$ cat config.mk
export PLATFORM = asap7
export DESIGN_NAME = uart_cmd_ctrl
export DESIGN_NICKNAME = d
export VERILOG_FILES = /design/src/rtl/uart_cmd_pkg.sv /design/src/rtl/uart_cmd_timeout.sv /design/src/rtl/uart_cmd_ctrl.sv
export SDC_FILE = /design/constraint.sdc
export NUM_CORES = 1
export LEC_CHECK = 0
export BUFFER_PORTS_ARGS = -buffer_cell BUFx2_ASAP7_75t_R
export CORE_UTILIZATION = 31
export CORNER = WC
export DETAILED_ROUTE_END_ITERATION = 6
export SETUP_SLACK_MARGIN = 20.0
export SLEW_MARGIN = 20
export SYNTH_ARGS = -nofsm -noshare
export SYNTH_HDL_FRONTEND = slang
export SYNTH_SLANG_ARGS = --single-unit
$ cat constraint.sdc
# times in ps, capacitances in fF
create_clock -name clk -period 490 [get_ports clk]
set_input_delay 98 -clock clk [delete_from_list [all_inputs] [get_ports clk]]
set_output_delay 98 -clock clk [all_outputs]
set_load 5 [all_outputs]
$ cat src/rtl/uart_cmd_pkg.sv
// Shared definitions for the UART command controller: widths, frame header
// bytes, FSM state encoding and a small state classification helper.
// Optional feature macro used by the design: UART_CMD_TIMEOUT_EN.
package uart_cmd_pkg;

  localparam int ADDR_W   = 16;
  localparam int DATA_W   = 8;
  localparam int TO_CNT_W = 20;

  localparam logic [DATA_W-1:0] HDR_WR = 8'h55;
  localparam logic [DATA_W-1:0] HDR_RD = 8'hAA;

  // FSM state enumeration, kept as plain constants so the encoding is fixed
  // and visible on the debug port.
  typedef logic [3:0] state_t;
  localparam state_t ST_IDLE    = 4'd0;
  localparam state_t ST_ADDR_H  = 4'd1;
  localparam state_t ST_ADDR_L  = 4'd2;
  localparam state_t ST_DATA    = 4'd3;
  localparam state_t ST_WR_REQ  = 4'd4;
  localparam state_t ST_RD_REQ  = 4'd5;
  localparam state_t ST_RD_WAIT = 4'd6;
  localparam state_t ST_TX_WAIT = 4'd7;
  localparam state_t ST_TX      = 4'd8;

  // True while a frame is being collected byte by byte.
  function automatic logic in_frame(input state_t st);
    return (st == ST_ADDR_H) || (st == ST_ADDR_L) || (st == ST_DATA);
  endfunction

endpackage

$ cat src/rtl/uart_cmd_timeout.sv
// Inter-byte timeout counter. Counts cycles while enabled and not cleared;
// raises expired for one cycle on the TIMEOUT_CYC-th quiet cycle and restarts.
// Only instantiated when UART_CMD_TIMEOUT_EN is defined.
module uart_cmd_timeout
  import uart_cmd_pkg::*;
#(
  parameter int unsigned TIMEOUT_CYC = 500000
) (
  input  logic clk,
  input  logic rst,
  input  logic clr,
  input  logic en,
  output logic expired
);

  localparam logic [TO_CNT_W-1:0] LAST = TO_CNT_W'(TIMEOUT_CYC - 1);

  logic [TO_CNT_W-1:0] cnt_q;
  logic [TO_CNT_W-1:0] cnt_d;

  // Next count and expiry flag; a clear or leaving the frame states resets it.
  always_comb begin
    cnt_d   = cnt_q;
    expired = 1'b0;
    if (clr || !en) begin
      cnt_d = '0;
    end else if (cnt_q == LAST) begin
      expired = 1'b1;
      cnt_d   = '0;
    end else begin
      cnt_d = cnt_q + 1'b1;
    end
  end

  // Counter register.
  always_ff @(posedge clk) begin
    if (rst) begin
      cnt_q <= '0;
    end else begin
      cnt_q <= cnt_d;
    end
  end

endmodule

$ cat src/rtl/uart_cmd_ctrl.sv
// UART command controller: parses write (55 AH AL D) and read (AA AH AL)
// frames from a byte stream, issues level-held memory requests and returns
// read data through the UART transmitter. Invalid or dropped bytes are
// counted in a saturating error counter.
// Optional inter-byte timeout: define UART_CMD_TIMEOUT_EN.
//
// Handshakes: po_flag/rx_data is a one-cycle strobe with no backpressure.
// mem_wr_req/mem_rd_req rise one cycle after entering the request state and
// stay high (with stable mem_addr/mem_wdata) up to and including the cycle
// mem_ack is seen; mem_ack is only honoured while the request is high.
// tx_trig is a one-cycle strobe issued only after tx_busy was seen low;
// tx_data stays stable until the next read completes.
module uart_cmd_ctrl
  import uart_cmd_pkg::*;
#(
  parameter int unsigned TIMEOUT_CYC = 500000
) (
  input  logic              clk,
  input  logic              rst,
  input  logic [DATA_W-1:0] rx_data,
  input  logic              po_flag,
  output logic              tx_trig,
  output logic [DATA_W-1:0] tx_data,
  input  logic              tx_busy,
  output logic              mem_wr_req,
  output logic              mem_rd_req,
  output logic [ADDR_W-1:0] mem_addr,
  output logic [DATA_W-1:0] mem_wdata,
  input  logic              mem_ack,
  input  logic              mem_rvalid,
  input  logic [DATA_W-1:0] mem_rdata,
  output logic [7:0]        err_cnt,
  output logic [3:0]        dbg_state
);

  if (TIMEOUT_CYC < 2 || TIMEOUT_CYC > 1048575) begin : g_bad_timeout
    $error("uart_cmd_ctrl: TIMEOUT_CYC out of range 2..2^20-1");
  end

  state_t            state_q,   state_d;
  logic              is_rd_q,   is_rd_d;
  logic [ADDR_W-1:0] addr_q,    addr_d;
  logic [DATA_W-1:0] wdata_q,   wdata_d;
  logic [DATA_W-1:0] rdata_q,   rdata_d;
  logic [DATA_W-1:0] tx_data_q, tx_data_d;
  logic              tx_trig_q, tx_trig_d;
  logic              wr_req_q,  wr_req_d;
  logic              rd_req_q,  rd_req_d;
  logic [7:0]        err_q,     err_d;
  logic              err_inc;
  logic              frame_active;
  logic              timeout_hit;

  assign frame_active = in_frame(state_q);

`ifdef UART_CMD_TIMEOUT_EN
  uart_cmd_timeout #(
    .TIMEOUT_CYC (TIMEOUT_CYC)
  ) u_timeout (
    .clk     (clk),
    .rst     (rst),
    .clr     (po_flag),
    .en      (frame_active),
    .expired (timeout_hit)
  );
`else
  // Without the timeout a partial frame waits for its next byte forever.
  assign timeout_hit = 1'b0;
`endif

  // Frame parsing, request sequencing and error accounting.
  always_comb begin
    state_d   = state_q;
    is_rd_d   = is_rd_q;
    addr_d    = addr_q;
    wdata_d   = wdata_q;
    rdata_d   = rdata_q;
    tx_data_d = tx_data_q;
    tx_trig_d = 1'b0;
    wr_req_d  = 1'b0;
    rd_req_d  = 1'b0;
    err_inc   = 1'b0;

    // Bytes arriving while a transaction is in flight are dropped.
    if (po_flag && state_q != ST_IDLE && !frame_active) begin
      err_inc = 1'b1;
    end

    case (state_q)
      ST_IDLE: begin
        if (po_flag) begin
          if (rx_data == HDR_WR) begin
            is_rd_d = 1'b0;
            state_d = ST_ADDR_H;
          end else if (rx_data == HDR_RD) begin
            is_rd_d = 1'b1;
            state_d = ST_ADDR_H;
          end else begin
            err_inc = 1'b1;
          end
        end
      end
      ST_ADDR_H: begin
        if (po_flag) begin
          addr_d[ADDR_W-1:8] = rx_data;
          state_d            = ST_ADDR_L;
        end else if (timeout_hit) begin
          err_inc = 1'b1;
          state_d = ST_IDLE;
        end
      end
      ST_ADDR_L: begin
        if (po_flag) begin
          addr_d[7:0] = rx_data;
          state_d     = is_rd_q ? ST_RD_REQ : ST_DATA;
        end else if (timeout_hit) begin
          err_inc = 1'b1;
          state_d = ST_IDLE;
        end
      end
      ST_DATA: begin
        if (po_flag) begin
          wdata_d = rx_data;
          state_d = ST_WR_REQ;
        end else if (timeout_hit) begin
          err_inc = 1'b1;
          state_d = ST_IDLE;
        end
      end
      ST_WR_REQ: begin
        if (wr_req_q && mem_ack) begin
          state_d = ST_IDLE;
        end else begin
          wr_req_d = 1'b1;
        end
      end
      ST_RD_REQ: begin
        if (rd_req_q && mem_ack) begin
          state_d = ST_RD_WAIT;
        end else begin
          rd_req_d = 1'b1;
        end
      end
      ST_RD_WAIT: begin
        if (mem_rvalid) begin
          rdata_d = mem_rdata;
          state_d = ST_TX_WAIT;
        end
      end
      ST_TX_WAIT: begin
        if (!tx_busy) begin
          tx_trig_d = 1'b1;
          tx_data_d = rdata_q;
          state_d   = ST_TX;
        end
      end
      ST_TX: begin
        // The pulse cycle itself is skipped so the transmitter gets a
        // chance to raise busy before we look at it.
        if (!tx_trig_q && !tx_busy) begin
          state_d = ST_IDLE;
        end
      end
      default: begin
        state_d = ST_IDLE;
      end
    endcase

    err_d = err_q;
    if (err_inc && err_q != 8'hFF) begin
      err_d = err_q + 8'd1;
    end
  end

  // State and output registers; reset abandons any transaction at once.
  always_ff @(posedge clk) begin
    if (rst) begin
      state_q   <= ST_IDLE;
      is_rd_q   <= 1'b0;
      addr_q    <= '0;
      wdata_q   <= '0;
      rdata_q   <= '0;
      tx_data_q <= '0;
      tx_trig_q <= 1'b0;
      wr_req_q  <= 1'b0;
      rd_req_q  <= 1'b0;
      err_q     <= '0;
    end else begin
      state_q   <= state_d;
      is_rd_q   <= is_rd_d;
      addr_q    <= addr_d;
      wdata_q   <= wdata_d;
      rdata_q   <= rdata_d;
      tx_data_q <= tx_data_d;
      tx_trig_q <= tx_trig_d;
      wr_req_q  <= wr_req_d;
      rd_req_q  <= rd_req_d;
      err_q     <= err_d;
    end
  end

  assign tx_trig    = tx_trig_q;
  assign tx_data    = tx_data_q;
  assign mem_wr_req = wr_req_q;
  assign mem_rd_req = rd_req_q;
  assign mem_addr   = addr_q;
  assign mem_wdata  = wdata_q;
  assign err_cnt    = err_q;
  assign dbg_state  = state_q;

endmodule

==> results of run 1 <==
[Yosys cell counts, types with 5 or more instances]
cell type	n
INVx1	61
DFFHQNx1	56
BUFx2	53
OA211x2	46
NAND2x1	32
AO21x1	21
OR3x1	12
OAI21x1	9
AND2x2	6
AOI21x1	6
AND4x1	5
NOR2x1	5
[stage by stage]
step,total power [W],setup WS [ps],hold WS (ps),util (%)
floorplan,0.000240,26.3,80.2,-
global placement,0.000248,46.0,88.4,34.0
detailed placement,0.000248,40.0,87.5,34.0
CTS,0.000299,38.0,40.8,34.6
global route,0.000308,23.4,38.0,34.6
finish,0.000297,37.7,43.0,34.6
[cell type report]
cell class / count / area share, %
inverters: 62 / 6.10
clock inverters: 3 / 0.616
repair buffers: 78 / 12.8
multi-input cells: 165 / 37.5
flip-flops and latches: 56 / 36.3
clock buffers: 5 / 1.14
well taps: 84 / 5.45
[power breakdown]
part            total, W  internal [W]  switching (W)
clock network  0.0000539     0.0000175      0.0000363
logic           0.000112     0.0000487      0.0000629
registers       0.000131      0.000124     0.00000717
[layer usage]
metal	part of all wire, %	up-vias
M7	0	-
M6	0	0
M5	4.8	0
M4	8.7	41
M3	45	149
M2	41	1496
M1	-	1138
[cells by family after synthesis]
kind of cell,count (synthesis)
and+or+nand+nor,77
DFF,56
xor gates and xnor gates,1
buffers and inverters,124
AOI/OAI and AO/OA,87
[how the worst max path moves through the flow]
stage	startpoint	endpoint	slack, ps
CTS	err_cnt[2]	err_cnt[0]	38
global placement	err_cnt[2]	err_cnt[0]	46
finish	err_cnt[2]	err_cnt[0]	38
floorplan	err_cnt[1]	err_cnt[6]	26
global route	err_cnt[2]	err_cnt[0]	23
detailed placement	err_cnt[2]	err_cnt[0]	40
[sequential cells by signal, indices dropped and copies added (netlist names)]
register    flops
mem_rd_req      1
is_rd_q         1
rdata_q         8
tx_trig         1
tx_data         8
mem_addr       16
err_cnt         8
mem_wdata       8
dbg_state       4
mem_wr_req      1
[worst max-delay path, stage by stage (launching register included)]
cell and delay [ps]:
DFFHQNx1 95, OR4x1 68, OR5x1 72, OA211x2 58, OAI21x1 45, XNOR2x2 67
AND2x2 29
==> results.cfg, run 1 <==
[placed_design]
hpwl_um = 589
place_area_um2 = 44.1
place_congestion = 0.544
placed_cells = 445
port_buffers = 68

[global_route]
gr-total-overflow = 0
grt_max_degree = 29
grt.m3_usage_pct = 9.86
grt_pass1_wl_um = 1260
grt_pass1_vias = 2612
grt_use_m4_pct = 2.52
m2_usage_pct = 12.3
grt_util_all_layers_pct = 5.48
busiest_layer = M2

[yosys]
synth_compound_area_share_pct = 23.4
ys_top_cells_by_area = DFFHQNx1 40%, OA211x2 13%, BUFx2 9.5%
synth_comb_area_leader = compound AO/OA/AOI/OAI gates
synth_flop_cell = DFFHQNx1
yosysTopAreaCell = DFFHQNx1
yosys.area_share.adder_pct = 0
syn_inst = 345
yosys.area_share.simple_pct = 17.5
ys_seq_elements = 56
postSynthAreaPerCell_um2 = 0.118
seq_area_frac_synth_pct = 40.0
yosysUniqueCellTypes = 27
synth_xor_area_share_pct = 0.392
yosysTopAreaCellShare_pct = 40.0
syn-num-nets = 367
postSynth.asyncResetShare_pct = 0
yosysWarnings = 1
syn_area_um2 = 40.9

[clocking]
cts_made_buffers = 5
clock_sinks = 56
cts.reportedPaths.clkPinSlew_ps = 48
clk_path_buf_depth = 2
cts-resized-gates = 0
cts.htree.levels = 2
ctsHoldBuffers = 0
tritoncts = built
cts-root-buf = BUFx4
insertion_delay_ps = 89
postCtsSetupBuffers = 0

[timing]
fin_crit_sh_pct = 92.3
setup_viol = 0
timing.slew.headroom_pct = 48.3
tns_ps = 0
period_minus_slack_ps = 452
clock_skew_ps = 6.40
hold_viol = 0
fmax_ghz = 2.21
drv_slew = 0
worstMarginPinSlew_ps = 166
rsz0062_at_grt = false

[power]
power.leakage_nw = 615
pwr_density_cell_nw_per_um2 = 6610
worst_ir_drop_vdd_v = 0.00141

[final_layout]
layout_common_cells = 77 x BUFx2, 60 x INVx1, 56 x DFFHQNx1
regArea_um2 = 16.3
finalNonFillerCells = 453
nNetsFinal = 390
fin_area_um2 = 44.9
mostFrequentLayoutCell = BUFx2
multiInputGateArea_um2 = 16.9
diodes = 0
drive_gt1_share_pct = 40.9
area_growth_syn_to_layout_pct = 9.95
num-fill-cells = 669

[drt]
route.detailed.drc = 0
firstDrtPassIters = 3
drt-total-wl_um = 793
via_per_inst = 6.23
drt-wirelength-per-cell_um = 1.75
wl_m3_um = 355
ant_nets = 0
drtIter0Drc = 39
wl_m2_um = 329
dr_wl_m4_um = 69
num_vias = 2824

[floorplan]
dieArea_um2 = 182
ios = 69
die_y_um = 13.5
die_x_um = 13.5
num_rows = 42
core_um2 = 130
initial_core_util_pct = 31.5

[min_path]
min_to = err_cnt[2]
min_path_type = primary input to flop
whs_path_depth = 2
hold_start = rst

[setup_path]
r2r_slack_ps = 38
reg2reg_depth = 6
end_kind = flop
required_ps = 565
cp_max_fo = 13
cp.arrival_ps = 527
crit_type = flop to flop
critPathLaunchType = flop
r2r_end = err_cnt[0]
timing.rr.start = err_cnt[2]

[run_status]
status = completed

[flow_run]
drv_cap = 0
Power figures use the tool's default switching activity.
==> inputs of run 2 (changes only) <==
--- a/config.mk
+++ b/config.mk
@@ -9,6 +9,7 @@
 export CORE_UTILIZATION = 31
 export CORNER = WC
 export DETAILED_ROUTE_END_ITERATION = 6
+export PLACE_DENSITY = 0.51
 export SETUP_SLACK_MARGIN = 20.0
 export SLEW_MARGIN = 20
 export SYNTH_ARGS = -nofsm -noshare
==> constraint.sdc (replaced) <==
# times in ps, capacitances in fF
create_clock -name clk -period 380 [get_ports clk]
set_input_delay 76 -clock clk [delete_from_list [all_inputs] [get_ports clk]]
set_output_delay 76 -clock clk [all_outputs]
set_load 5 [all_outputs]
==> run 2 against run 1 <==
  * The run now ends with setup timing unresolved
  * Register-to-register slack lost 67 ps
  * Die area is the same
  * Global-route usage grew 0.58 points
  * Largest cell class unchanged
  * Routed wire length grew 11%
==> results.cfg, run 2 (synthesized netlist as in run 1, its figures left out) <==
[placed_design]
hpwl_um = 620
placed_cells = 481
port_buffers = 68
place_congestion = 0.517
post-place-ws_ps = -38.8

[power]
power.internal_w = 0.000294
power.leakage_nw = 792
pwr_density_cell_nw_per_um2 = 8620
p_sw_w = 0.000147
seqPwrFrac_pct = 37.4
switching_share_pct = 33.3
clkPwrFrac_pct = 16.0
worst_ir_drop_vdd_v = 0.00221
combinationalPowerShare_pct = 46.6

[clocking]
cts.htree.levels = 2
ctsHoldBuffers = 0
cts.reportedPaths.clkPinSlew_ps = 42
clock_sinks = 56
clk_path_buf_depth = 2
insertion_delay_ps = 86
tritoncts = built
cts_made_buffers = 5
cts-root-buf = BUFx4

[timing]
worstMarginPinSlew_ps = 92.2
setup_ws_ps = -29.5
timing.slew.headroom_pct = 71.2
tns_ps = -162
hold_viol = 0
period_minus_slack_ps = 409
timing.hold.ws_ps = 27.4
setup_viol = 8
clock_skew_ps = 5.01
drv_slew = 0
rsz0062_at_grt = true
fin_crit_sh_pct = 108
fmax_ghz = 2.44

[floorplan]
die_y_um = 13.5
initial_core_util_pct = 31.5
die_x_um = 13.5
ios = 69
num_rows = 42
dieArea_um2 = 182
core_um2 = 130

[global_route]
grt_max_degree = 51
gr-total-overflow = 0
grt_pass1_wl_um = 1390
grt_pass1_vias = 2925
grt_util_all_layers_pct = 6.06

[drt]
firstDrtPassIters = 4
drt-wirelength-per-cell_um = 1.74
via_per_inst = 5.94
drtIter0Drc = 65
ant_nets = 0
drt-total-wl_um = 880
num_vias = 3014
route.detailed.drc = 0

[final_layout]
drive_gt1_share_pct = 52.5
layout_common_cells = 101 x BUFx2, 56 x DFFHQNx1, 53 x INVx1
nNetsFinal = 445
num-fill-cells = 693
area_growth_syn_to_layout_pct = 25.5
diodes = 0
largest_reg_flops = 16
finalNonFillerCells = 507
mostFrequentLayoutCell = BUFx2

[run_status]
violations = setup timing
status = finished with violations

[setup_path]
crit_type = flop to flop
end_kind = flop
cp_max_fo = 8
crit_slowest_cell = DFFHQNx1
crit_path_max_incr_delay_ps = 86
critPathLaunchType = flop
cp.arrival_ps = 497
required_ps = 468
path_delay_family = compound AO/OA/AOI/OAI gates
worstPathCellList = OR4x1, OR5x1, OA211x2, OAI21x1, BUFx3, OAI21x1, OA211x2
path_buf_inv = 1

[min_path]
min_path_type = primary input to flop

[flow_run]
drv_cap = 0
-- run 2: cell types whose count changed in the layout (fill, tap and decap cells not counted), sizes merged --
cell | before | now
INV | 65 | 62
BUF | 83 | 140
-- run 2: path summary, 6_finish.rpt --
kind / startpoint / endpoint / slack, ps / cells after the start
max: err_cnt[0] / err_cnt[1] / -29 / 7
min: rst / dbg_state[3] / 27 / 2
max reg2reg: err_cnt[0] / err_cnt[1] / -29 / 7
min reg2reg: err_cnt[7] / err_cnt[7] / 104 / 2
-- run 2: stage by stage --
stage	power, W	instance area [um^2]	util [%]
floorplan	0.000311	41.6	-
global placement	0.000338	47.4	36.5
detailed placement	0.000339	47.4	36.5
CTS	0.000434	50.3	38.7
global route	0.000459	51.3	39.5
finish	0.000442	51.3	39.5
-- run 2: worst reg2reg max path, stage by stage, from the launching register on --
cell and delay, ps:
DFFHQNx1 86, OR4x1 68, OR5x1 60, OA211x2 58
OAI21x1 30, BUFx3 45, OAI21x1 12, OA211x2 53
-- run 2: repair_timing --
item,CTS,global route
endpoints found under the setup margin,50,53
pin swaps,17,15
gates cloned,2,0
resized for setup,41,19
setup buffers,11,6
-- run 2: cell type report --
| class | count | area [um^2] | share of cell area [%] |
|---|---|---|---|
| clock buffer | 7 | 0.787 | 1.53 |
| multi-input combinational | 165 | 17.4 | 34.0 |
| inverter | 62 | 3.02 | 5.88 |
| tap | 84 | 2.45 | 4.78 |
| timing repair buffer | 133 | 11.3 | 22.0 |
| sequential | 56 | 16.3 | 31.8 |
-- run 2: power by group through the flow --
stage | registers (W) | logic (W) | clock network [W]
4_1_cts | 0.000165 | 0.000195 | 0.0000737
2_1_floorplan | 0.000172 | 0.000139 | 0
3_5_place_dp | 0.000172 | 0.000167 | 0
5_1_grt | 0.000166 | 0.000215 | 0.0000774
6_report | 0.000165 | 0.000206 | 0.0000706
3_3_place_gp | 0.000172 | 0.000167 | 0
-- run 2: routing by layer --
metal,vias up,track usage [%],wire (um)
M7,-,0,0
M2,1592,13.4,372
M4,47,2.50,59
M5,0,2.33,40
M6,0,0,0
M1,1247,-,-
M3,128,11.6,408
